This run uses the ASAP7 PDK with modified .lib files. The gates' delay, capacitance and power values were changed, so the results differ from those of the original ASAP7. The other PDK files (.lef, .gds, wire RC) are unchanged.

`src/rtl/midi_note_parser_if.sv`:
```
// Byte-stream input and note outputs of the MIDI note parser.
// The producer holds the master modport and the parser holds the slave modport.
interface midi_note_parser_if;
  logic [7:0] byteIn;
  logic       byteValid;
  logic [7:0] midiNoteNumber;
  logic [6:0] midiVelocity;
  logic       noteGate;
  logic       noteOnPulse;
  logic       noteOffPulse;

  modport master (
    output byteIn, byteValid,
    input  midiNoteNumber, midiVelocity, noteGate, noteOnPulse, noteOffPulse
  );

  modport slave (
    input  byteIn, byteValid,
    output midiNoteNumber, midiVelocity, noteGate, noteOnPulse, noteOffPulse
  );
endinterface

```
`src/rtl/midi_note_parser.sv`:
```
// Monophonic MIDI parser: tracks running status and decodes Note On/Off for one
// channel, or for every channel when OMNI is set. Last-note priority.
module midi_note_parser #(
  parameter logic [3:0] CHANNEL = 4'd0,
  parameter bit         OMNI    = 1'b0
) (
  input  logic clk,
  input  logic resetn,
  midi_note_parser_if.slave bus
);

  typedef enum logic [1:0] {IDLE, DATA1, DATA2, SKIP} state_t;

  state_t     state_reg;
  logic [7:0] status_reg;
  logic [6:0] d1_reg;
  logic [6:0] note_reg;
  logic [6:0] vel_reg;
  logic       gate_reg;
  logic       on_reg;
  logic       off_reg;

  logic channel_ok;
  logic is_note_msg;

  assign channel_ok  = OMNI || (status_reg[3:0] == CHANNEL);
  assign is_note_msg = (status_reg[7:5] == 3'b100);

  always_ff @(posedge clk) begin
    if (!resetn) begin
      state_reg  <= IDLE;
      status_reg <= 8'h00;
      d1_reg     <= 7'h00;
      note_reg   <= 7'h00;
      vel_reg    <= 7'h00;
      gate_reg   <= 1'b0;
      on_reg     <= 1'b0;
      off_reg    <= 1'b0;
    end else begin
      on_reg  <= 1'b0;
      off_reg <= 1'b0;
      if (bus.byteValid) begin
        // Real-time bytes (F8-FF) fall through every branch untouched.
        if (bus.byteIn[7:3] == 5'b11111) begin
        end else if (bus.byteIn[7:4] == 4'hF) begin
          status_reg <= 8'h00;
          state_reg  <= SKIP;
        end else if (bus.byteIn[7]) begin
          status_reg <= bus.byteIn;
          state_reg  <= DATA1;
        end else begin
          case (state_reg)
            DATA1: begin
              // Cn/Dn carry a single data byte: message done, stay in DATA1.
              if (status_reg[7:5] != 3'b110) begin
                d1_reg    <= bus.byteIn[6:0];
                state_reg <= DATA2;
              end
            end
            DATA2: begin
              state_reg <= DATA1;
              if (is_note_msg && channel_ok) begin
                if (status_reg[4] && (bus.byteIn[6:0] != 7'h00)) begin
                  note_reg <= d1_reg;
                  vel_reg  <= bus.byteIn[6:0];
                  gate_reg <= 1'b1;
                  on_reg   <= 1'b1;
                end else if (gate_reg && (d1_reg == note_reg)) begin
                  gate_reg <= 1'b0;
                  off_reg  <= 1'b1;
                end
              end
            end
            default: begin
            end
          endcase
        end
      end
    end
  end

  assign bus.midiNoteNumber = {1'b0, note_reg};
  assign bus.midiVelocity   = vel_reg;
  assign bus.noteGate       = gate_reg;
  assign bus.noteOnPulse    = on_reg;
  assign bus.noteOffPulse   = off_reg;

endmodule

```
`src/flat_wrapper.sv`:
```
// flat-port wrapper written by rule: the top's interface ports become plain ports
module midi_note_parser_flat 
#(
  parameter logic [3:0] CHANNEL = 4'd0,
  parameter bit         OMNI    = 1'b0
)
  (clk, resetn, bus_byteIn, bus_byteValid, bus_midiNoteNumber, bus_midiVelocity, bus_noteGate, bus_noteOnPulse, bus_noteOffPulse);
  midi_note_parser_if bus_i ();
  input  logic clk;
  input  logic resetn;
  input wire logic [$bits(bus_i.byteIn)-1:0] bus_byteIn;
  input wire logic [$bits(bus_i.byteValid)-1:0] bus_byteValid;
  output wire logic [$bits(bus_i.midiNoteNumber)-1:0] bus_midiNoteNumber;
  output wire logic [$bits(bus_i.midiVelocity)-1:0] bus_midiVelocity;
  output wire logic [$bits(bus_i.noteGate)-1:0] bus_noteGate;
  output wire logic [$bits(bus_i.noteOnPulse)-1:0] bus_noteOnPulse;
  output wire logic [$bits(bus_i.noteOffPulse)-1:0] bus_noteOffPulse;
  assign bus_i.byteIn = bus_byteIn;
  assign bus_i.byteValid = bus_byteValid;
  assign bus_midiNoteNumber = bus_i.midiNoteNumber;
  assign bus_midiVelocity = bus_i.midiVelocity;
  assign bus_noteGate = bus_i.noteGate;
  assign bus_noteOnPulse = bus_i.noteOnPulse;
  assign bus_noteOffPulse = bus_i.noteOffPulse;
  midi_note_parser #(.CHANNEL(CHANNEL), .OMNI(OMNI)) u_core (.clk(clk), .resetn(resetn), .bus(bus_i));
endmodule
```
`config.mk`:
```
export PLATFORM = asap7
export DESIGN_NAME = midi_note_parser_flat
export DESIGN_NICKNAME = d
export VERILOG_FILES = /design/src/rtl/midi_note_parser_if.sv /design/src/rtl/midi_note_parser.sv /design/src/flat_wrapper.sv
export SDC_FILE = /design/constraint.sdc
export NUM_CORES = 1
export LEC_CHECK = 0
export CAP_MARGIN = 20
export CORE_ASPECT_RATIO = 1.2
export CORE_MARGIN = 2.5
export CORE_UTILIZATION = 40
export CORNER = TC
export DETAILED_ROUTE_END_ITERATION = 6
export DONT_BUFFER_PORTS = 1
export MAX_ROUTING_LAYER = M5
export SLEW_MARGIN = 20
export SYNTH_ARGS = -nofsm -noshare
export SYNTH_HDL_FRONTEND = slang
export SYNTH_SLANG_ARGS = --single-unit
export TC_NLDM_LIB_FILES = /design/modified/asap7sc7p5t_AO_RVT_TT_nldm_211120.lib /design/modified/asap7sc7p5t_INVBUF_RVT_TT_nldm_220122.lib /design/modified/asap7sc7p5t_OA_RVT_TT_nldm_211120.lib /design/modified/asap7sc7p5t_SIMPLE_RVT_TT_nldm_211120.lib /design/modified/asap7sc7p5t_SEQ_RVT_TT_nldm_220123.lib
```
`constraint.sdc`:
```
# times in ps, capacitances in fF
create_clock -name clk -period 590 [get_ports clk]
set_clock_uncertainty 20 [all_clocks]
set_input_delay 29.5 -clock clk [delete_from_list [all_inputs] [get_ports clk]]
set_output_delay 29.5 -clock clk [all_outputs]
set_load 0.5 [all_outputs]
```
`asap7_excerpts/config.mk`:
```
# From asap7/config.mk (excerpt)
# A value set with ?= is a default, which the design's own settings replace.
export DONT_USE_CELLS          = *x1p*_ASAP7* *xp*_ASAP7*
export DONT_USE_CELLS          += SDF* ICG*
export IO_PLACER_H             ?= M4
export IO_PLACER_V             ?= M5
export PLACE_DENSITY ?= 0.60
export MIN_ROUTING_LAYER       ?= M2
export MIN_CLK_ROUTING_LAYER   ?= M4
export MAX_ROUTING_LAYER       ?= M7
```
`asap7_excerpts/tech.lef`:
```
# From asap7/lef/asap7_tech_1x_201209.lef (excerpt)
LAYER M1
  TYPE ROUTING ;
  DIRECTION VERTICAL ;
  PITCH 0.036 ;
  WIDTH 0.018 ;
END M1
LAYER M2
  TYPE ROUTING ;
  DIRECTION HORIZONTAL ;
  WIDTH 0.018 ;
  PITCH 0.045 0.036 ;
END M2
LAYER M3
  TYPE ROUTING ;
  DIRECTION VERTICAL ;
  PITCH 0.036 ;
  WIDTH 0.018 ;
END M3
LAYER M4
  TYPE ROUTING ;
  DIRECTION HORIZONTAL ;
  PITCH 0.048 ;
  WIDTH 0.024 ;
END M4
LAYER M5
  TYPE ROUTING ;
  DIRECTION VERTICAL ;
  PITCH 0.048 ;
  WIDTH 0.024 ;
END M5
LAYER M6
  TYPE ROUTING ;
  DIRECTION HORIZONTAL ;
  PITCH 0.064 ;
  WIDTH 0.032 ;
END M6
LAYER M7
  TYPE ROUTING ;
  DIRECTION VERTICAL ;
  PITCH 0.064 ;
  WIDTH 0.032 ;
  TYPE ROUTING ;
  DIRECTION VERTICAL ;
END M7
# From asap7/lef/asap7sc7p5t_28_R_1x_220121a.lef (excerpt)
SITE asap7sc7p5t
  CLASS CORE ;
  SIZE 0.054 BY 0.270 ;
END asap7sc7p5t
```
`asap7_excerpts/setRC.tcl`:
```
# From asap7/setRC.tcl (excerpt)
# kohm/um and fF/um, for estimates until the routed wires are extracted.
set_layer_rc -layer M2 -resistance 4.62311E-02 -capacitance 1.84542E-01
set_layer_rc -layer M3 -resistance 3.63251E-02 -capacitance 1.53955E-01
set_layer_rc -layer M4 -resistance 2.03083E-02 -capacitance 1.89434E-01
set_layer_rc -layer M5 -resistance 1.93005E-02 -capacitance 1.71593E-01
set_layer_rc -layer M6 -resistance 1.18619E-02 -capacitance 1.76146E-01
set_layer_rc -layer M7 -resistance 1.25311E-02 -capacitance 1.47030E-01
set_wire_rc -signal -resistance 3.23151E-02 -capacitance 1.73323E-01
set_wire_rc -clock -resistance 5.13971E-02 -capacitance 1.44549E-01
```
`asap7_excerpts/modified/cells.lib`:
```
/* Modified .lib (not the original ASAP7 values) */
/* Excerpt of the modified library that the flow read. It holds, for a selection of cell families,
   the type with the most total area after synthesis of run 1. Some cells of the worst setup path
   after synthesis of run 1 are included. Delay tables are given for some arcs of that path, cut to
   the rows and columns near its slews and loads. Where several tables fit an arc's edges, the
   slowest sets its delay; tables that set no delay on this path are left out. Further tables are
   examples, with their first few index points only. All files have the units and conditions of the
   first. Everything else is left out. */
/* /design/modified/asap7sc7p5t_AO_RVT_TT_nldm_211120.lib (modified) */
library (asap7sc7p5t_AO_RVT_TT_nldm_211120) {
  delay_model : table_lookup;
  capacitive_load_unit (1,ff);
  leakage_power_unit : "1pW";
  time_unit : "1ps";
  voltage_unit : "1V";
  nom_voltage : 0.7;
  lu_table_template (delay_template_7x7_x1) {
    variable_1 : input_net_transition;
    variable_2 : total_output_net_capacitance;
  }
  cell (AO21x1_ASAP7_75t_R) {
    area : 0.08748;
    pin (Y) {
      direction : output;
      function : "(A1 * A2) + (B)";
      max_capacitance : 46.08;
      timing () {
        related_pin : "B";
        timing_sense : positive_unate;
        timing_type : combinational;
        when : "(!A1 * A2)";
        cell_rise (delay_template_7x7_x1) {
          index_1 ("10, 20, 40");
          index_2 ("0.72, 1.44");
          values ( \
            "20.6344, 24.745", \
            "24.5824, 28.7055", \
            "30.0974, 34.2859" \
          );
        }
      }
    }
    pin (A1) {
      direction : input;
      capacitance : 0.689471;
    }
    pin (A2) {
      direction : input;
      capacitance : 0.706825;
    }
    pin (B) {
      direction : input;
      capacitance : 0.707714;
    }
  }
  cell (AOI211x1_ASAP7_75t_R) {
    area : 0.17496;
    leakage_power () {
      value : 66.503;
    }
    pin (Y) {
      direction : output;
      function : "(!A1 * !B * !C) + (!A2 * !B * !C)";
      max_capacitance : 46.08;
    }
    pin (A1) {
      direction : input;
      capacitance : 1.01848;
    }
    pin (A2) {
      direction : input;
      capacitance : 1.12227;
    }
    pin (B) {
      direction : input;
      capacitance : 1.09203;
    }
    pin (C) {
      direction : input;
      capacitance : 1.1956;
    }
  }
}
/* /design/modified/asap7sc7p5t_INVBUF_RVT_TT_nldm_220122.lib (modified) */
library (asap7sc7p5t_INVBUF_RVT_TT_nldm_211120) {
  lu_table_template (delay_template_7x7_x1) {
    variable_1 : input_net_transition;
    variable_2 : total_output_net_capacitance;
  }
  cell (BUFx2_ASAP7_75t_R) {
    area : 0.0729;
    leakage_power () {
      value : 95.4982;
    }
    pin (Y) {
      direction : output;
      function : "A";
      max_capacitance : 92.16;
    }
    pin (A) {
      direction : input;
      capacitance : 0.705248;
    }
  }
  cell (BUFx6f_ASAP7_75t_R) {
    area : 0.1458;
    pin (Y) {
      direction : output;
      function : "A";
      max_capacitance : 184.32;
      timing () {
        related_pin : "A";
        timing_sense : positive_unate;
        timing_type : combinational;
        cell_rise (delay_template_7x7_x1) {
          index_1 ("40, 80");
          index_2 ("2.88, 5.76, 11.52, 23.04");
          values ( \
            "24.7103, 27.1907, 31.4782, 39.4574", \
            "31.5073, 34.1041, 38.4662, 46.4557" \
          );
        }
      }
    }
    pin (A) {
      direction : input;
      capacitance : 1.58779;
    }
  }
  cell (INVx1_ASAP7_75t_R) {
    area : 0.04374;
    leakage_power () {
      value : 20.9751;
    }
    pin (Y) {
      direction : output;
      function : "!A";
      max_capacitance : 46.08;
    }
    pin (A) {
      direction : input;
      capacitance : 0.545537;
    }
  }
  cell (INVx3_ASAP7_75t_R) {
    area : 0.0729;
    pin (Y) {
      direction : output;
      function : "!A";
      max_capacitance : 92.16;
      timing () {
        related_pin : "A";
        timing_sense : negative_unate;
        timing_type : combinational;
        cell_rise (delay_template_7x7_x1) {
          index_1 ("40, 80");
          index_2 ("1.44, 2.88, 5.76");
          values ( \
            "14.2682, 18.7908, 25.5248", \
            "19.156, 25.4065, 34.6609" \
          );
        }
      }
    }
    pin (A) {
      direction : input;
      capacitance : 1.55484;
    }
  }
}
/* /design/modified/asap7sc7p5t_OA_RVT_TT_nldm_211120.lib (modified) */
library (asap7sc7p5t_OA_RVT_TT_nldm_211120) {
  lu_table_template (delay_template_7x7_x1) {
    variable_1 : input_net_transition;
    variable_2 : total_output_net_capacitance;
  }
  power_lut_template (power_template_7x7_x1) {
    variable_1 : input_transition_time;
    variable_2 : total_output_net_capacitance;
  }
  cell (OA211x2_ASAP7_75t_R) {
    area : 0.11664;
    leakage_power () {
      value : 99.821;
    }
    pin (Y) {
      direction : output;
      function : "(A1 * B * C) + (A2 * B * C)";
      max_capacitance : 92.16;
      internal_power () {
        related_pin : "C";
        when : "(!A1 * A2 * B)";
        rise_power (power_template_7x7_x1) {
          index_1 ("5, 10");
          index_2 ("1.44, 2.88");
          values ( \
            "0.197047, 0.20352", \
            "0.194983, 0.201601" \
          );
        }
      }
    }
    pin (A1) {
      direction : input;
      capacitance : 0.458806;
    }
    pin (A2) {
      direction : input;
      capacitance : 0.485894;
    }
    pin (B) {
      direction : input;
      capacitance : 0.370183;
    }
    pin (C) {
      direction : input;
      capacitance : 0.380187;
    }
  }
  cell (OA21x2_ASAP7_75t_R) {
    area : 0.10206;
    pin (Y) {
      direction : output;
      function : "(A1 * B) + (A2 * B)";
      max_capacitance : 92.16;
      timing () {
        related_pin : "A2";
        timing_sense : positive_unate;
        timing_type : combinational;
        cell_rise (delay_template_7x7_x1) {
          index_1 ("5, 10, 20");
          index_2 ("1.44, 2.88, 5.76");
          values ( \
            "32.9868, 38.8997, 49.144", \
            "35.3538, 41.2686, 51.5082", \
            "40.3812, 46.3501, 56.5797" \
          );
        }
      }
    }
    pin (A1) {
      direction : input;
      capacitance : 0.521403;
    }
    pin (A2) {
      direction : input;
      capacitance : 0.549798;
    }
    pin (B) {
      direction : input;
      capacitance : 0.538295;
    }
  }
}
/* /design/modified/asap7sc7p5t_SIMPLE_RVT_TT_nldm_211120.lib (modified) */
library (asap7sc7p5t_SIMPLE_RVT_TT_nldm_211120) {
  lu_table_template (delay_template_7x7_x1) {
    variable_1 : input_net_transition;
    variable_2 : total_output_net_capacitance;
  }
  power_lut_template (power_template_7x7_x1) {
    variable_1 : input_transition_time;
    variable_2 : total_output_net_capacitance;
  }
  cell (AND3x1_ASAP7_75t_R) {
    area : 0.08748;
    leakage_power () {
      value : 40.304;
    }
    pin (Y) {
      direction : output;
      function : "(A * B * C)";
      max_capacitance : 46.08;
    }
    pin (A) {
      direction : input;
      capacitance : 0.725399;
    }
    pin (B) {
      direction : input;
      capacitance : 0.680208;
    }
    pin (C) {
      direction : input;
      capacitance : 0.679317;
    }
  }
  cell (AND4x2_ASAP7_75t_R) {
    area : 0.11664;
    pin (Y) {
      direction : output;
      function : "(A * B * C * D)";
      max_capacitance : 92.16;
      timing () {
        related_pin : "B";
        timing_sense : positive_unate;
        timing_type : combinational;
        cell_rise (delay_template_7x7_x1) {
          index_1 ("20, 40");
          index_2 ("1.44, 2.88, 5.76");
          values ( \
            "53.7112, 60.4896, 71.4634", \
            "60.5435, 67.3044, 78.1844" \
          );
        }
      }
    }
    pin (A) {
      direction : input;
      capacitance : 0.730745;
    }
    pin (B) {
      direction : input;
      capacitance : 0.677921;
    }
    pin (C) {
      direction : input;
      capacitance : 0.67488;
    }
    pin (D) {
      direction : input;
      capacitance : 0.695954;
    }
  }
  cell (NAND2x1_ASAP7_75t_R) {
    area : 0.08748;
    leakage_power () {
      value : 67.5143;
    }
    pin (Y) {
      direction : output;
      function : "(!A) + (!B)";
      max_capacitance : 46.08;
      timing () {
        related_pin : "A";
        timing_sense : negative_unate;
        timing_type : combinational;
        cell_rise (delay_template_7x7_x1) {
          index_1 ("5, 10, 20");
          index_2 ("0.72, 1.44");
          values ( \
            "15.3581, 19.7451", \
            "17.8969, 22.4279", \
            "23.311, 27.7567" \
          );
        }
      }
      internal_power () {
        related_pin : "B";
        rise_power (power_template_7x7_x1) {
          index_1 ("5, 10, 20");
          index_2 ("0.72, 1.44");
          values ( \
            "0.186139, 0.193544", \
            "0.178816, 0.184618", \
            "0.171572, 0.175986" \
          );
        }
      }
    }
    pin (A) {
      direction : input;
      capacitance : 0.980281;
    }
    pin (B) {
      direction : input;
      capacitance : 0.980428;
    }
  }
  cell (NOR2x1_ASAP7_75t_R) {
    area : 0.08748;
    leakage_power () {
      value : 54.9821;
    }
    pin (Y) {
      direction : output;
      function : "(!A * !B)";
      max_capacitance : 46.08;
      timing () {
        related_pin : "A";
        timing_sense : negative_unate;
        timing_type : combinational;
        cell_rise (delay_template_7x7_x1) {
          index_1 ("5, 10");
          index_2 ("0.72, 1.44");
          values ( \
            "10.5406, 13.727", \
            "12.2483, 15.4599" \
          );
        }
      }
    }
    pin (A) {
      direction : input;
      capacitance : 1.02139;
    }
    pin (B) {
      direction : input;
      capacitance : 1.03752;
    }
  }
  cell (OR2x2_ASAP7_75t_R) {
    area : 0.08748;
    leakage_power () {
      value : 82.6023;
    }
    pin (Y) {
      direction : output;
      function : "(A) + (B)";
      max_capacitance : 92.16;
      timing () {
        related_pin : "A";
        timing_sense : positive_unate;
        timing_type : combinational;
        cell_rise (delay_template_7x7_x1) {
          index_1 ("5, 10, 20");
          index_2 ("1.44, 2.88, 5.76");
          values ( \
            "19.2508, 22.761, 29.0404", \
            "21.0864, 24.6132, 30.8955", \
            "24.59, 28.0713, 34.351" \
          );
        }
      }
    }
    pin (A) {
      direction : input;
      capacitance : 0.476314;
    }
    pin (B) {
      direction : input;
      capacitance : 0.489518;
    }
  }
  cell (TIELOx1_ASAP7_75t_R) {
    area : 0.04374;
    leakage_power () {
      value : 0.695348;
    }
    pin (L) {
      direction : output;
      function : "0";
    }
  }
  cell (XOR2x2_ASAP7_75t_R) {
    area : 0.16038;
    leakage_power () {
      value : 136.398;
    }
    pin (Y) {
      direction : output;
      function : "(A * !B) + (!A * B)";
      max_capacitance : 92.16;
      timing () {
        related_pin : "A";
        timing_sense : positive_unate;
        timing_type : combinational;
        when : "!B";
        cell_rise (delay_template_7x7_x1) {
          index_1 ("5, 10, 20");
          index_2 ("1.44, 2.88");
          values ( \
            "25.533, 29.8633", \
            "26.8701, 31.1975", \
            "29.3494, 33.6566" \
          );
        }
      }
    }
    pin (A) {
      direction : input;
      capacitance : 0.801128;
    }
    pin (B) {
      direction : input;
      capacitance : 0.845667;
    }
  }
}
/* /design/modified/asap7sc7p5t_SEQ_RVT_TT_nldm_220123.lib (modified) */
library (asap7sc7p5t_SEQ_RVT_TT_nldm_220123) {
  lu_table_template (delay_template_7x7) {
    variable_1 : input_net_transition;
    variable_2 : total_output_net_capacitance;
  }
  power_lut_template (passive_power_template_7x1) {
    variable_1 : input_transition_time;
  }
  cell (DFFHQNx1_ASAP7_75t_R) {
    area : 0.2916;
    leakage_power () {
      value : 126.355;
    }
    pin (QN) {
      direction : output;
      function : "IQN";
      max_capacitance : 46.08;
      timing () {
        related_pin : "CLK";
        timing_sense : non_unate;
        timing_type : rising_edge;
        cell_fall (delay_template_7x7) {
          index_1 ("5, 10, 20");
          index_2 ("1.44, 2.88");
          values ( \
            "66.3241, 77.2178", \
            "68.6001, 79.4949", \
            "72.8876, 83.7801" \
          );
        }
      }
    }
    pin (CLK) {
      direction : input;
      capacitance : 0.550694;
      internal_power () {
        when : "(!D * !QN)";
        fall_power (passive_power_template_7x1) {
          index_1 ("5, 10");
          values ( \
            "0.499238, 0.496252" \
          );
        }
      }
    }
    pin (D) {
      direction : input;
      capacitance : 0.648234;
    }
    ff (IQN,IQNN) {
      clocked_on : "CLK";
      next_state : "!D";
    }
  }
}
```
The following results are with the modified .lib, not the original.
; Word level (Yosys, flattened, before mapping)
; Index checks and enable logic that the tools add are counted.
[totals]
reg_bits = 34
in_bits = 11
out_inout_bits = 18
word_cells = 48
[classes]
eq_ne = 8
muxes = 10
n_bitwise = 7
reduce_logical = 15
[op_table]
columns = op, count
row1 = two-way mux 8 bit, 2
row2 = AND reduction 7 bit, 2
row3 = OR reduction 8 bit, 1
row4 = == test 7 bit, 1
row5 = NOT 1 bit, 7
row6 = nonzero test 7 bit, 1
row7 = OR reduction 7 bit, 1
row8 = two-way mux 2 bit, 3
row9 = AND reduction 6 bit, 1
row10 = "== test 5 bit, second input constant", 1
row11 = "== test 4 bit, second input constant", 1
row12 = logical NOT 4 bit, 1
row13 = two-way mux 1 bit, 4
row14 = "!= test 4 x 2 -> 1 bit, second input constant", 1
row15 = one-hot mux 2 bit (2 select lines), 1
row16 = AND reduction 4 bit, 1
row17 = nonzero test 2 bit, 2
row18 = nonzero test 4 bit, 1
row19 = "== test 3 bit, second input constant", 1
row20 = logical AND 1 bit, 3
row21 = "!= test 3 bit, second input constant", 1
row22 = AND reduction 3 bit, 1
row23 = "== test 2 x 1 -> 1 bit, second input constant", 1
row24 = "== test 2 bit, second input constant", 1

; Logic depth before layout (Yosys ltp)
; Gate-level depths: netlist of run 1.
[depth]
depth_word = 5
mapped_depth = 8
depth_no_buf = 5

; Worst setup path before layout of run 1
; Ideal clock, no wire load.
[synth_timing]
path_type = flip-flop to flip-flop
startpoint = reg u_core.state_reg[1]
endpoint = reg u_core.gate_reg, in the netlist u_core.bus.noteGate
setup_ps = 27.2
t_arrival_ps = 327.5
required_time_ps = 542.8
slack_ps = 215.3
path_stages_with_launch = 8
n_path_buf = 2
synth_period_minus_slack_ps = 374.7
path_cell_list = DFFHQNx1 INVx3 AND4x2 AND4x2 BUFx6f BUFx4f AO21x1 OA21x2
[synth_via]
elab_chain_cells = 2
[synth_rtl]
columns = element, line
row1 = "start, declared", midi_note_parser.sv:14  ; state_t state_reg;
row2 = "start signal, assigned", midi_note_parser.sv:31  ; state_reg <= IDLE;
row3 = "start signal, assigned", midi_note_parser.sv:47  ; state_reg <= SKIP;
row4 = "start signal, assigned", midi_note_parser.sv:50  ; state_reg <= DATA1;
row5 = == test 2 bit, midi_note_parser.sv:52  ; case (state_reg)
row6 = AND reduction 7 bit (no line), -
row7 = "end signal, assigned", midi_note_parser.sv:36  ; gate_reg <= 1'b0;
row8 = "end signal, assigned", midi_note_parser.sv:66  ; gate_reg <= 1'b1;
row9 = "end signal, assigned", midi_note_parser.sv:69  ; gate_reg <= 1'b0;
row10 = "end, declared", midi_note_parser.sv:19  ; logic gate_reg;
; Every way passes these cells.
; A chain may end at the register's enable or synchronous reset.

; Worst setup path in the final report of run 1
[layout_timing]
startpoint = reg u_core.state_reg[1]
endpoint = reg u_core.vel_reg[3], in the netlist u_core.bus.midiVelocity[3]
[layout_via]
elab_chain_cells = 2
[layout_rtl]
columns = element, line
row1 = == test 2 bit, midi_note_parser.sv:52
row2 = AND reduction 7 bit (no line), -
row3 = "end signal, assigned", midi_note_parser.sv:65  ; vel_reg <= bus.byteIn[6:0];
row4 = "end, declared", midi_note_parser.sv:18  ; logic [6:0] vel_reg;
; Every way passes these cells.

; The excerpt's cells in the synthesized netlist of run 1
[synth_cells_by_type]
columns = cell, count, total_area_um2
row1 = DFFHQNx1, 34, 9.914
row2 = OA211x2, 22, 2.566
row3 = NAND2x1, 17, 1.487
row4 = BUFx2, 20, 1.458
row5 = INVx1, 28, 1.225
row6 = OA21x2, 11, 1.123
row7 = AND3x1, 11, 0.962
row8 = NOR2x1, 8, 0.700
row9 = OR2x2, 7, 0.612
row10 = AOI211x1, 2, 0.350
row11 = XOR2x2, 2, 0.321
row12 = AND4x2, 2, 0.233
row13 = AO21x1, 2, 0.175
row14 = BUFx6f, 1, 0.146
row15 = INVx3, 2, 0.146
row16 = TIELOx1, 1, 0.044
row17 = other types (15), 28, 3.062
row18 = total, 198, 24.524

; Worst setup path after synthesis of run 1, arc by arc
; Ideal clock, no wire load.
[synth_launch]
path_type = flip-flop to flip-flop
launch_clock_arrival_ps = 0.0
[synth_arcs]
columns = cell, pins, edge_in_out, in_slew_ps, fanout, output_load_fF, arc_delay_ps, out_arrival_ps
row1 = DFFHQNx1, CLK to QN, rise to fall, 0.0, 2, 2.57, 72.6, 72.6
row2 = INVx3, A to Y, fall to rise, 43.0, 4, 3.20, 20.0, 92.7
row3 = AND4x2, B to Y, rise to rise, 22.7, 2, 1.96, 57.1, 149.7
row4 = AND4x2, B to Y, rise to rise, 28.2, 6, 4.03, 67.7, 217.4
row5 = BUFx6f, A to Y, rise to rise, 40.8, 10, 9.65, 30.2, 247.6
row6 = BUFx4f, A to Y, rise to rise, 19.2, 10, 5.23, 23.9, 271.5
row7 = AO21x1, B to Y, rise to rise, 15.7, 1, 0.55, 21.9, 293.4
row8 = OA21x2, A2 to Y, rise to rise, 14.0, 1, 0.65, 34.1, 327.5
[synth_path_end]
t_arrival_ps = 327.5
required_time_ps = 542.8
slack_ps = 215.3

The following results are with the modified .lib, not the original.
==> results of run 1 <==
[path summary, 6_finish.rpt]
kind | endpoint | slack (ps)
worst min-delay path | u_core.status_reg[0] | 2
worst max-delay path | u_core.bus.midiVelocity[3] | 180
worst max register to register | u_core.bus.midiVelocity[3] | 180
worst min register to register | u_core.state_reg[1] | 70
[worst max-delay path, cell delays in order (launching register included)]
cell,delay [ps]
DFFHQNx1,88
INVx3,21
AND4x2,58
AND4x2,111
NAND2x1,24
OA211x2,73
[cells in the final DEF (no fill, tap or decap), types with 3 or more instances in the layout]
master,synthesis,final
NOR2x1,8,8
OA211x2,22,22
INVx1,28,30
NAND2x1,17,17
AND3x1,11,11
OA21x2,11,11
OR4x1,3,3
BUFx2,20,21
OR2x2,7,7
DFFHQNx1,34,34
[per-layer routing]
layer / GRT usage, % / vias to the layer above / wire length (µm)
M1: - / 620 / -
M2: 6.79 / 829 / 173
M3: 6.73 / 73 / 217
M4: 2.42 / 24 / 55
M5: 1.54 / 0 / 32
M6: - / 0 / 0
M7: - / - / 0
[timing repair]
item	4_1_cts	5_1_grt
hold buffers	13	3
gates resized for setup	0	0
hold endpoints to repair	34	5
[area by class of cell]
cell class / count / area [µm²] / area share, %
Multi-Input combinational cell: 102 / 10.7 / 41.7
Sequential cell: 34 / 9.91 / 38.7
Tap cell: 62 / 1.81 / 7.06
Inverter: 30 / 1.37 / 5.35
Timing Repair Buffer: 17 / 1.25 / 4.89
Clock buffer: 5 / 0.365 / 1.42
Clock inverter: 3 / 0.175 / 0.683
Tie cell: 1 / 0.0437 / 0.171
[per-stage QoR]
step	hold slack (ps)	cell area, µm²	util [%]	instances	worst slack [ps]
6_report	1.93	25.6	43.3	254	180
5_1_grt	0.255	25.6	43.3	254	170
4_1_cts	0.0933	25.4	42.9	251	183
3_5_place_dp	23.2	23.9	40.4	230	186
3_3_place_gp	24.0	23.9	40.4	230	192
2_1_floorplan	46.5	24.5	-	198	215
[cells by family after synthesis]
family | count (synthesis) | synth area share (%)
AO/OA/AOI/OAI | 43 | 20.5
other | 1 | 0.178
flip-flops | 34 | 40.4
AND/OR/NAND/NOR | 56 | 21.2
buffers and inverters | 61 | 15.8
XOR/XNOR | 3 | 1.96
[power by group through the flow]
stage / registers [W] / logic (W) / clock network (W)
6_report: 0.0000627 / 0.0000124 / 0.0000330
5_1_grt: 0.0000629 / 0.0000131 / 0.0000353
4_1_cts: 0.0000628 / 0.0000121 / 0.0000335
3_5_place_dp: 0.0000654 / 0.00000954 / 0
3_3_place_gp: 0.0000654 / 0.00000941 / 0
2_1_floorplan: 0.0000652 / 0.0000103 / 0
==> results.sh, run 1 <==
export IMPL_status="completed"
export IMPL_drive_above_1_share_pct=38.0
export IMPL_power_w=0.000108
export IMPL_die_w_um=12.1
export IMPL_async_flop_share_pct=0
export IMPL_viasPerCell=6.09
export IMPL_end_kind="register"
export IMPL_clk_pin_slew_worst_paths_ps=35
export IMPL_tns_ps=0
export IMPL_antenna_left=0
export IMPL_drc_errors=0
export IMPL_grt_use_total_pct=4.63
export IMPL_rows=31
export IMPL_fin_crit_ps=410
export IMPL_cts_root_buffer="BUFx2"
export IMPL_cts_setup_buffers=0
export IMPL_r2r_start="u_core.state_reg[1]"
export IMPL_yosys_cell_types_count=31
export IMPL_yosysTopAreaCell="DFFHQNx1"
export IMPL_synth_cell_area_um2=24.5
export IMPL_io_buffers=0
export IMPL_r2r_cells=5
export IMPL_fp_dieArea_um2=165
export IMPL_swShare_pct=31.2
export IMPL_p_switching_w=0.0000337
export IMPL_max_cap_violations=0
export IMPL_pwr_share_comb_pct=11.4
export IMPL_wirelength_um=478
export IMPL_syn_num_nets=209
export IMPL_clockBufferDepth=2
export IMPL_worst_setup_path_type="reg -> reg"
export IMPL_vias=1546
export IMPL_coreArea_um2=59.2
export IMPL_firstDrtPassIters=3
export IMPL_cts_buffers=5
export IMPL_min_from="bus_byteIn[0]"
export IMPL_n_fill_cell=311
export IMPL_synthCells=198
export IMPL_hold_viol=0
export IMPL_nNetsFinal=202
export IMPL_synth_top_area_share_pct=40.4
export IMPL_start_util_pct=41.4
export IMPL_clock_sinks=34
export IMPL_clockPowerShare_pct=30.5
export IMPL_gp_congestion=0.523
export IMPL_start_kind="register"
export IMPL_cp_arrival_ps=441
export IMPL_p_int_w=0.0000744
export IMPL_synthToLayoutAreaGrowth_pct=4.46
export IMPL_report_final_slew_viol_count=0
export IMPL_grt_overflow_total=0
export IMPL_cp_max_fo=24
export IMPL_hold_depth=3
export IMPL_tightest_slew_ps=147
export IMPL_timing_fmax_mhz=2440
export IMPL_synth_main_ff_cell="DFFHQNx1"
export IMPL_synth_most_common_cell="DFFHQNx1"
export IMPL_yosys_warnings=1
export IMPL_critPathLaunch="u_core.state_reg[1]"
export IMPL_grt_pass1_vias=1414
export IMPL_syn_avg_cell_area_um2=0.124
export IMPL_largest_reg_flops=8
export IMPL_p_seq_share_pct=58.1
export IMPL_clk_latency_ps=55
export IMPL_ys_seq_elements=34
export IMPL_max_slew_margin_pct=54.0
export IMPL_setup_viol_count_final=0
export IMPL_ir_drop_uv=920
export IMPL_io_pins=29
export IMPL_grt_pass1_wl_um=742
export IMPL_p_leak_nw=13.3
export IMPL_num_antenna_cells=0
export IMPL_required_ps=621
export IMPL_rsz0062_at_grt="no"
export IMPL_hp_class="in -> reg"
export IMPL_tritoncts="done"
export IMPL_grt_max_degree=35
export IMPL_dp_hpwl_um=340
export IMPL_ys_top_cells_by_area="DFFHQNx1, OA211x2, NAND2x1, BUFx2, INVx1"
export IMPL_first_iter_violations=41
export IMPL_ys_seq_area_share_pct=40.4
export IMPL_die_h_um=13.6
export IMPL_power_density_nw_per_um2=4220
export IMPL_avgRoutedWirePerCell_um=1.88
export IMPL_ys_top_cells_by_count="DFFHQNx1, INVx1, OA211x2"
export IMPL_period_share_pct=69.5
export IMPL_htreeDepth=2
(Power assumes the default switching activity.)
==> run 2, diff against run 1 <==
Clock period 590 ps to 365 ps, I/O delays scaled along.
The following results are with the modified .lib, not the original.
==> run 2 against run 1 <==
Net effect:
- cell count grew 6.7%
- routed wire length grew 5.9%
- critical endpoint is now u_core.bus.midiVelocity[2]
- register-to-register slack lost 170 ps
- via count grew 6.8%
==> results.sh, run 2 (same netlist as run 1, synthesis figures left out) <==
export IMPL_viasPerCell=6.09
export IMPL_max_cap_violations=0
export IMPL_rows=31
export IMPL_clock_sinks=34
export IMPL_tightest_slew_ps=102
export IMPL_cts_root_buffer="BUFx2"
export IMPL_clk_latency_ps=56
export IMPL_clk_pin_slew_worst_paths_ps=35
export IMPL_wl_m4_um=52
export IMPL_drive_above_1_share_pct=43.5
export IMPL_timing_fmax_mhz=2800
export IMPL_hold_end="u_core.status_reg[7]"
export IMPL_rsz0062_at_grt="no"
export IMPL_grt_pass1_vias=1532
export IMPL_cts_buffers=5
export IMPL_num_antenna_cells=0
export IMPL_grt_overflow_total=0
export IMPL_power_density_nw_per_um2=7000
export IMPL_clockBufferDepth=2
export IMPL_dp_hpwl_um=347
export IMPL_p_int_w=0.000134
export IMPL_largest_reg_flops=8
export IMPL_hold_viol=0
export IMPL_swShare_pct=29.7
export IMPL_setup_viol_count_final=0
export IMPL_htreeDepth=2
export IMPL_synthToLayoutAreaGrowth_pct=11.2
export IMPL_worst_path_max_delay_cell="DFFHQNx1"
export IMPL_end_kind="register"
export IMPL_grt_max_degree=35
export IMPL_drc_errors=0
export IMPL_status="completed"
export IMPL_io_buffers=0
export IMPL_cp_max_fo=6
export IMPL_io_pins=29
export IMPL_final_cell_mix="DFFHQNx1, BUFx2, INVx1"
export IMPL_coreArea_um2=59.2
export IMPL_die_h_um=13.6
export IMPL_p_leak_nw=15.4
export IMPL_start_kind="register"
export IMPL_r2r_end="u_core.bus.midiVelocity[2]"
export IMPL_gp_congestion=0.532
export IMPL_max_slew_margin_pct=68.0
export IMPL_antenna_left=0
export IMPL_power_w=0.000191
export IMPL_r2r_start="u_core.state_reg[1]"
export IMPL_vias=1651
export IMPL_hold_ws_ps=3.52
export IMPL_grt_pass1_wl_um=756
export IMPL_critical_path_top_delay_family="simple AND/OR/NAND/NOR gates"
export IMPL_die_w_um=12.1
export IMPL_nNetsFinal=219
export IMPL_start_util_pct=41.4
export IMPL_layout_cells_most_common="DFFHQNx1"
export IMPL_period_share_pct=98.0
export IMPL_cts_resized=0
export IMPL_hp_class="in -> reg"
export IMPL_tns_ps=0
export IMPL_drt_m2_wl_um=186
export IMPL_grt_use_total_pct=4.68
export IMPL_tritoncts="done"
export IMPL_min_from="bus_byteIn[7]"
export IMPL_critPathMaxStageDelay_ps=86
export IMPL_hold_depth=3
export IMPL_pwr_share_comb_pct=12.3
export IMPL_firstDrtPassIters=2
export IMPL_clockPowerShare_pct=34.7
export IMPL_r2r_cells=6
export IMPL_p_switching_w=0.0000568
export IMPL_crit_buf_inv=2
export IMPL_p_seq_share_pct=52.9
export IMPL_timing_critical_path_mode_cell="AND4x2"
export IMPL_wirelength_um=506
export IMPL_m3WireLength_um=237
export IMPL_avgRoutedWirePerCell_um=1.87
export IMPL_first_iter_violations=39
export IMPL_cp_arrival_ps=376
export IMPL_fp_dieArea_um2=165
export IMPL_worst_setup_path_type="reg -> reg"
export IMPL_ff2ff_setup_slack_ps=7
export IMPL_crit_chain="INVx3 > AND4x2 > AND4x2 > BUFx3 > OR2x2 > OA211x2"
export IMPL_report_final_slew_viol_count=0
export IMPL_ir_drop_uv=1920
export IMPL_required_ps=383
export IMPL_fin_crit_ps=358
==> run 2: worst max path at each step <==
stage,startpoint,endpoint,slack (ps),cells after the start
floorplan,u_core.state_reg[1],u_core.bus.noteGate,-5,7
global placement,u_core.state_reg[1],u_core.bus.noteGate,11,6
detailed placement,u_core.state_reg[1],u_core.bus.noteGate,6,6
CTS,u_core.state_reg[1],u_core.note_reg[6],2,6
global route,u_core.state_reg[1],u_core.bus.midiVelocity[1],3,6
finish,u_core.state_reg[1],u_core.bus.midiVelocity[2],7,6
==> run 2: power groups by stage <==
stage	logic (W)	registers [W]	clock network, W
finish	0.0000236	0.000101	0.0000664
global route	0.0000246	0.000101	0.0000707
CTS	0.0000224	0.000101	0.0000664
detailed placement	0.0000163	0.000105	0
global placement	0.0000160	0.000105	0
floorplan	0.0000167	0.000105	0
==> run 2: cell type report <==
| type | instances | area [µm²] |
|---|---|---|
| tap | 62 | 1.81 |
| sequential | 34 | 9.91 |
| fill | 301 | 31.9 |
| clock buffer | 7 | 0.744 |
| clock inverter | 1 | 0.0437 |
| multi-input combinational | 102 | 10.7 |
| timing repair buffer | 34 | 2.67 |
| inverter | 30 | 1.37 |
| tie | 1 | 0.0437 |
==> run 2: repair_timing <==
| action | 4_1_cts | 5_1_grt |
|---|---|---|
| setup buffers | 0 | 3 |
| hold endpoints to repair | 34 | 0 |
| setup endpoints to repair | 0 | 9 |
| hold buffers | 24 | 0 |
==> run 2: metrics by stage <==
step | setup WS (ps) | utilization (%) | cell area (µm²) | std cells
6_report | 7.26 | 46.1 | 27.3 | 271
5_1_grt | 2.56 | 46.1 | 27.3 | 271
4_1_cts | 1.87 | 45.5 | 26.9 | 267
3_5_place_dp | 6.05 | 41.2 | 24.4 | 235
3_3_place_gp | 11.4 | 41.2 | 24.4 | 235
2_1_floorplan | -5.24 | - | 24.6 | 198
==> run 2: worst register-to-register path: stages (launching register included) <==
cell and delay (ps):
DFFHQNx1 86, INVx3 18, AND4x2 57, AND4x2 67, BUFx3 30, OR2x2 21, OA211x2 42
==> run 2: layer usage <==
layer	vias to the layer above	track usage, %	share of wire, %
M7	-	-	0
M6	0	-	0
M5	0	1.67	5.9
M4	24	2.40	10
M3	74	7.01	47
M2	899	6.58	37
M1	654	-	-
==> run 3, diff against run 2 <==
==> constraint.sdc (replaced) <==
# times in ps, capacitances in fF
create_clock -name clk -period 365 [get_ports clk]
set_clock_uncertainty 20 [all_clocks]
set_input_delay 73 -clock clk [delete_from_list [all_inputs] [get_ports clk]]
set_output_delay 73 -clock clk [all_outputs]
set_load 0.5 [all_outputs]
The following results are with the modified .lib, not the original.
==> run 3 against run 2 <==
Net effect:
- routed wire length decreased by 4.9%
- sequential share of layout area increased by 2.3 points
- fmax increased by 0.36%
- critical path type unchanged
==> results.sh, run 3 (same netlist as run 1, synthesis figures left out) <==
export IMPL_clockBufferDepth=2
export IMPL_hp_class="in -> reg"
export IMPL_r2r_cells=6
export IMPL_rsz0062_at_grt="no"
export IMPL_status="completed"
export IMPL_max_cap_violations=0
export IMPL_grt_pass1_wl_um=717
export IMPL_place_ws_ps=6.05
export IMPL_setup_viol_count_final=0
export IMPL_critPathMaxStageDelay_ps=86
export IMPL_firstDrtPassIters=3
export IMPL_num_antenna_cells=0
export IMPL_start_util_pct=41.4
export IMPL_cts_buffers=5
export IMPL_fp_dieArea_um2=165
export IMPL_antenna_left=0
export IMPL_critPathLaunch="u_core.state_reg[1]"
export IMPL_largest_reg_flops=8
export IMPL_tritoncts="done"
export IMPL_fin_util_pct=43.4
export IMPL_htreeDepth=2
export IMPL_first_iter_violations=11
export IMPL_viasPerCell=6.29
export IMPL_r2r_end="u_core.note_reg[6]"
export IMPL_drive_above_1_share_pct=36.9
export IMPL_cp_endpoint="u_core.note_reg[6]"
export IMPL_setup_slack_ps=8.54
export IMPL_wl_m4_um=58
export IMPL_dp_cells=235
export IMPL_vias=1567
export IMPL_synthToLayoutAreaGrowth_pct=4.69
export IMPL_dp_hpwl_um=347
export IMPL_die_h_um=13.6
export IMPL_m3WireLength_um=212
export IMPL_grt_overflow_total=0
export IMPL_gp_congestion=0.532
export IMPL_coreArea_um2=59.2
export IMPL_grt_use_total_pct=4.46
export IMPL_clk_pin_slew_worst_paths_ps=35
export IMPL_seq_area_um2=9.91
export IMPL_worst_setup_path_type="reg -> reg"
export IMPL_avgRoutedWirePerCell_um=1.93
export IMPL_end_kind="register"
export IMPL_fin_crit_ps=356
export IMPL_grt_max_degree=30
export IMPL_clock_sinks=34
export IMPL_final_cell_mix="DFFHQNx1, INVx1, OA211x2"
export IMPL_max_slew_margin_pct=74.3
export IMPL_critical_path_top_delay_family="simple AND/OR/NAND/NOR gates"
export IMPL_power_density_nw_per_um2=7230
export IMPL_cts_root_buffer="BUFx2"
export IMPL_cp_arrival_ps=389
export IMPL_crit_chain="INVx3 > AND4x2 > AND4x2 > BUFx6f > NAND2x1 > OA211x2"
export IMPL_io_pins=29
export IMPL_period_share_pct=97.7
export IMPL_report_final_slew_viol_count=0
export IMPL_drt_m2_wl_um=176
export IMPL_tns_ps=0
export IMPL_timing_critical_path_mode_cell="AND4x2"
export IMPL_timing_fmax_mhz=2810
export IMPL_rows=31
export IMPL_required_ps=397
export IMPL_ff2ff_setup_slack_ps=9
export IMPL_drc_errors=0
export IMPL_n_fill_cell=304
export IMPL_start_kind="register"
export IMPL_ir_drop_uv=1690
export IMPL_multiInputGateArea_um2=10.7
export IMPL_worst_path_max_delay_cell="DFFHQNx1"
export IMPL_hold_viol=0
export IMPL_stdcell_count=249
export IMPL_nNetsFinal=197
export IMPL_final_cell_area_um2=25.7
export IMPL_dpl_instance_area_um2=24.4
export IMPL_hold_depth=1
export IMPL_crit_buf_inv=2
export IMPL_clk_latency_ps=56
export IMPL_io_buffers=0
export IMPL_p_leak_nw=14.2
export IMPL_wirelength_um=481
export IMPL_cp_max_fo=9
export IMPL_layout_cells_most_common="DFFHQNx1"
export IMPL_path_depth=6
export IMPL_r2r_start="u_core.state_reg[1]"
export IMPL_grt_pass1_vias=1444
export IMPL_die_w_um=12.1
export IMPL_tightest_slew_ps=82.1
export IMPL_cts_resized=0
run 3: changes by cell type in the layout (fill, tap and decap cells not counted):
cell / change
BUFx2: -22
run 3: worst min path at each step:
stage | end | from
floorplan | u_core.state_reg[1] | u_core.state_reg[1]
global placement | u_core.status_reg[1] | resetn
detailed placement | u_core.status_reg[6] | resetn
CTS | u_core.status_reg[5] | resetn
global route | u_core.status_reg[5] | resetn
finish | u_core.status_reg[5] | resetn
run 3: stage by stage:
| stage | total power (W) | hold slack [ps] |
|---|---|---|
| after floorplan | 0.000122 | 67.2 |
| after global placement | 0.000121 | 67.5 |
| after detailed placement | 0.000122 | 67.1 |
| after CTS | 0.000185 | 0.105 |
| after global routing | 0.000191 | 3.41 |
| final | 0.000186 | 8.21 |
run 3: where the power goes:
group | leakage, nW | total (W) | internal [W] | switching [W]
clock | 0.631 | 0.0000665 | 0.0000246 | 0.0000418
combinational | 9.41 | 0.0000180 | 0.00000903 | 0.00000897
sequential | 4.12 | 0.000101 | 0.0000985 | 0.00000257
run 3: per-layer routing:
| layer | GRT usage [%] | share of wire (%) |
|---|---|---|
| M7 | - | 0 |
| M6 | - | 0 |
| M5 | 1.94 | 7.1 |
| M4 | 2.59 | 12 |
| M3 | 6.05 | 44 |
| M2 | 6.41 | 37 |
run 3: cell type report:
type | instances | share of cell area [%]
Clock buffer | 7 | 2.90
Clock inverter | 1 | 0.170
Inverter | 30 | 5.34
Multi-Input combinational cell | 102 | 41.6
Sequential cell | 34 | 38.6
Tap cell | 62 | 7.04
Tie cell | 1 | 0.170
Timing Repair Buffer | 12 | 4.15
run 3: worst reg2reg max path, delay by kind of cell, from the launching register on:
family	cells	stage delay [ps]
flops	1	86
buf+inv	2	48
compound gates	1	60
simple gates	3	139
run 3: repair_timing:
action,in CTS,in global routing
setup endpoints to repair,0,9
hold buffers,2,0
hold endpoints to repair,6,0
setup buffers,0,3
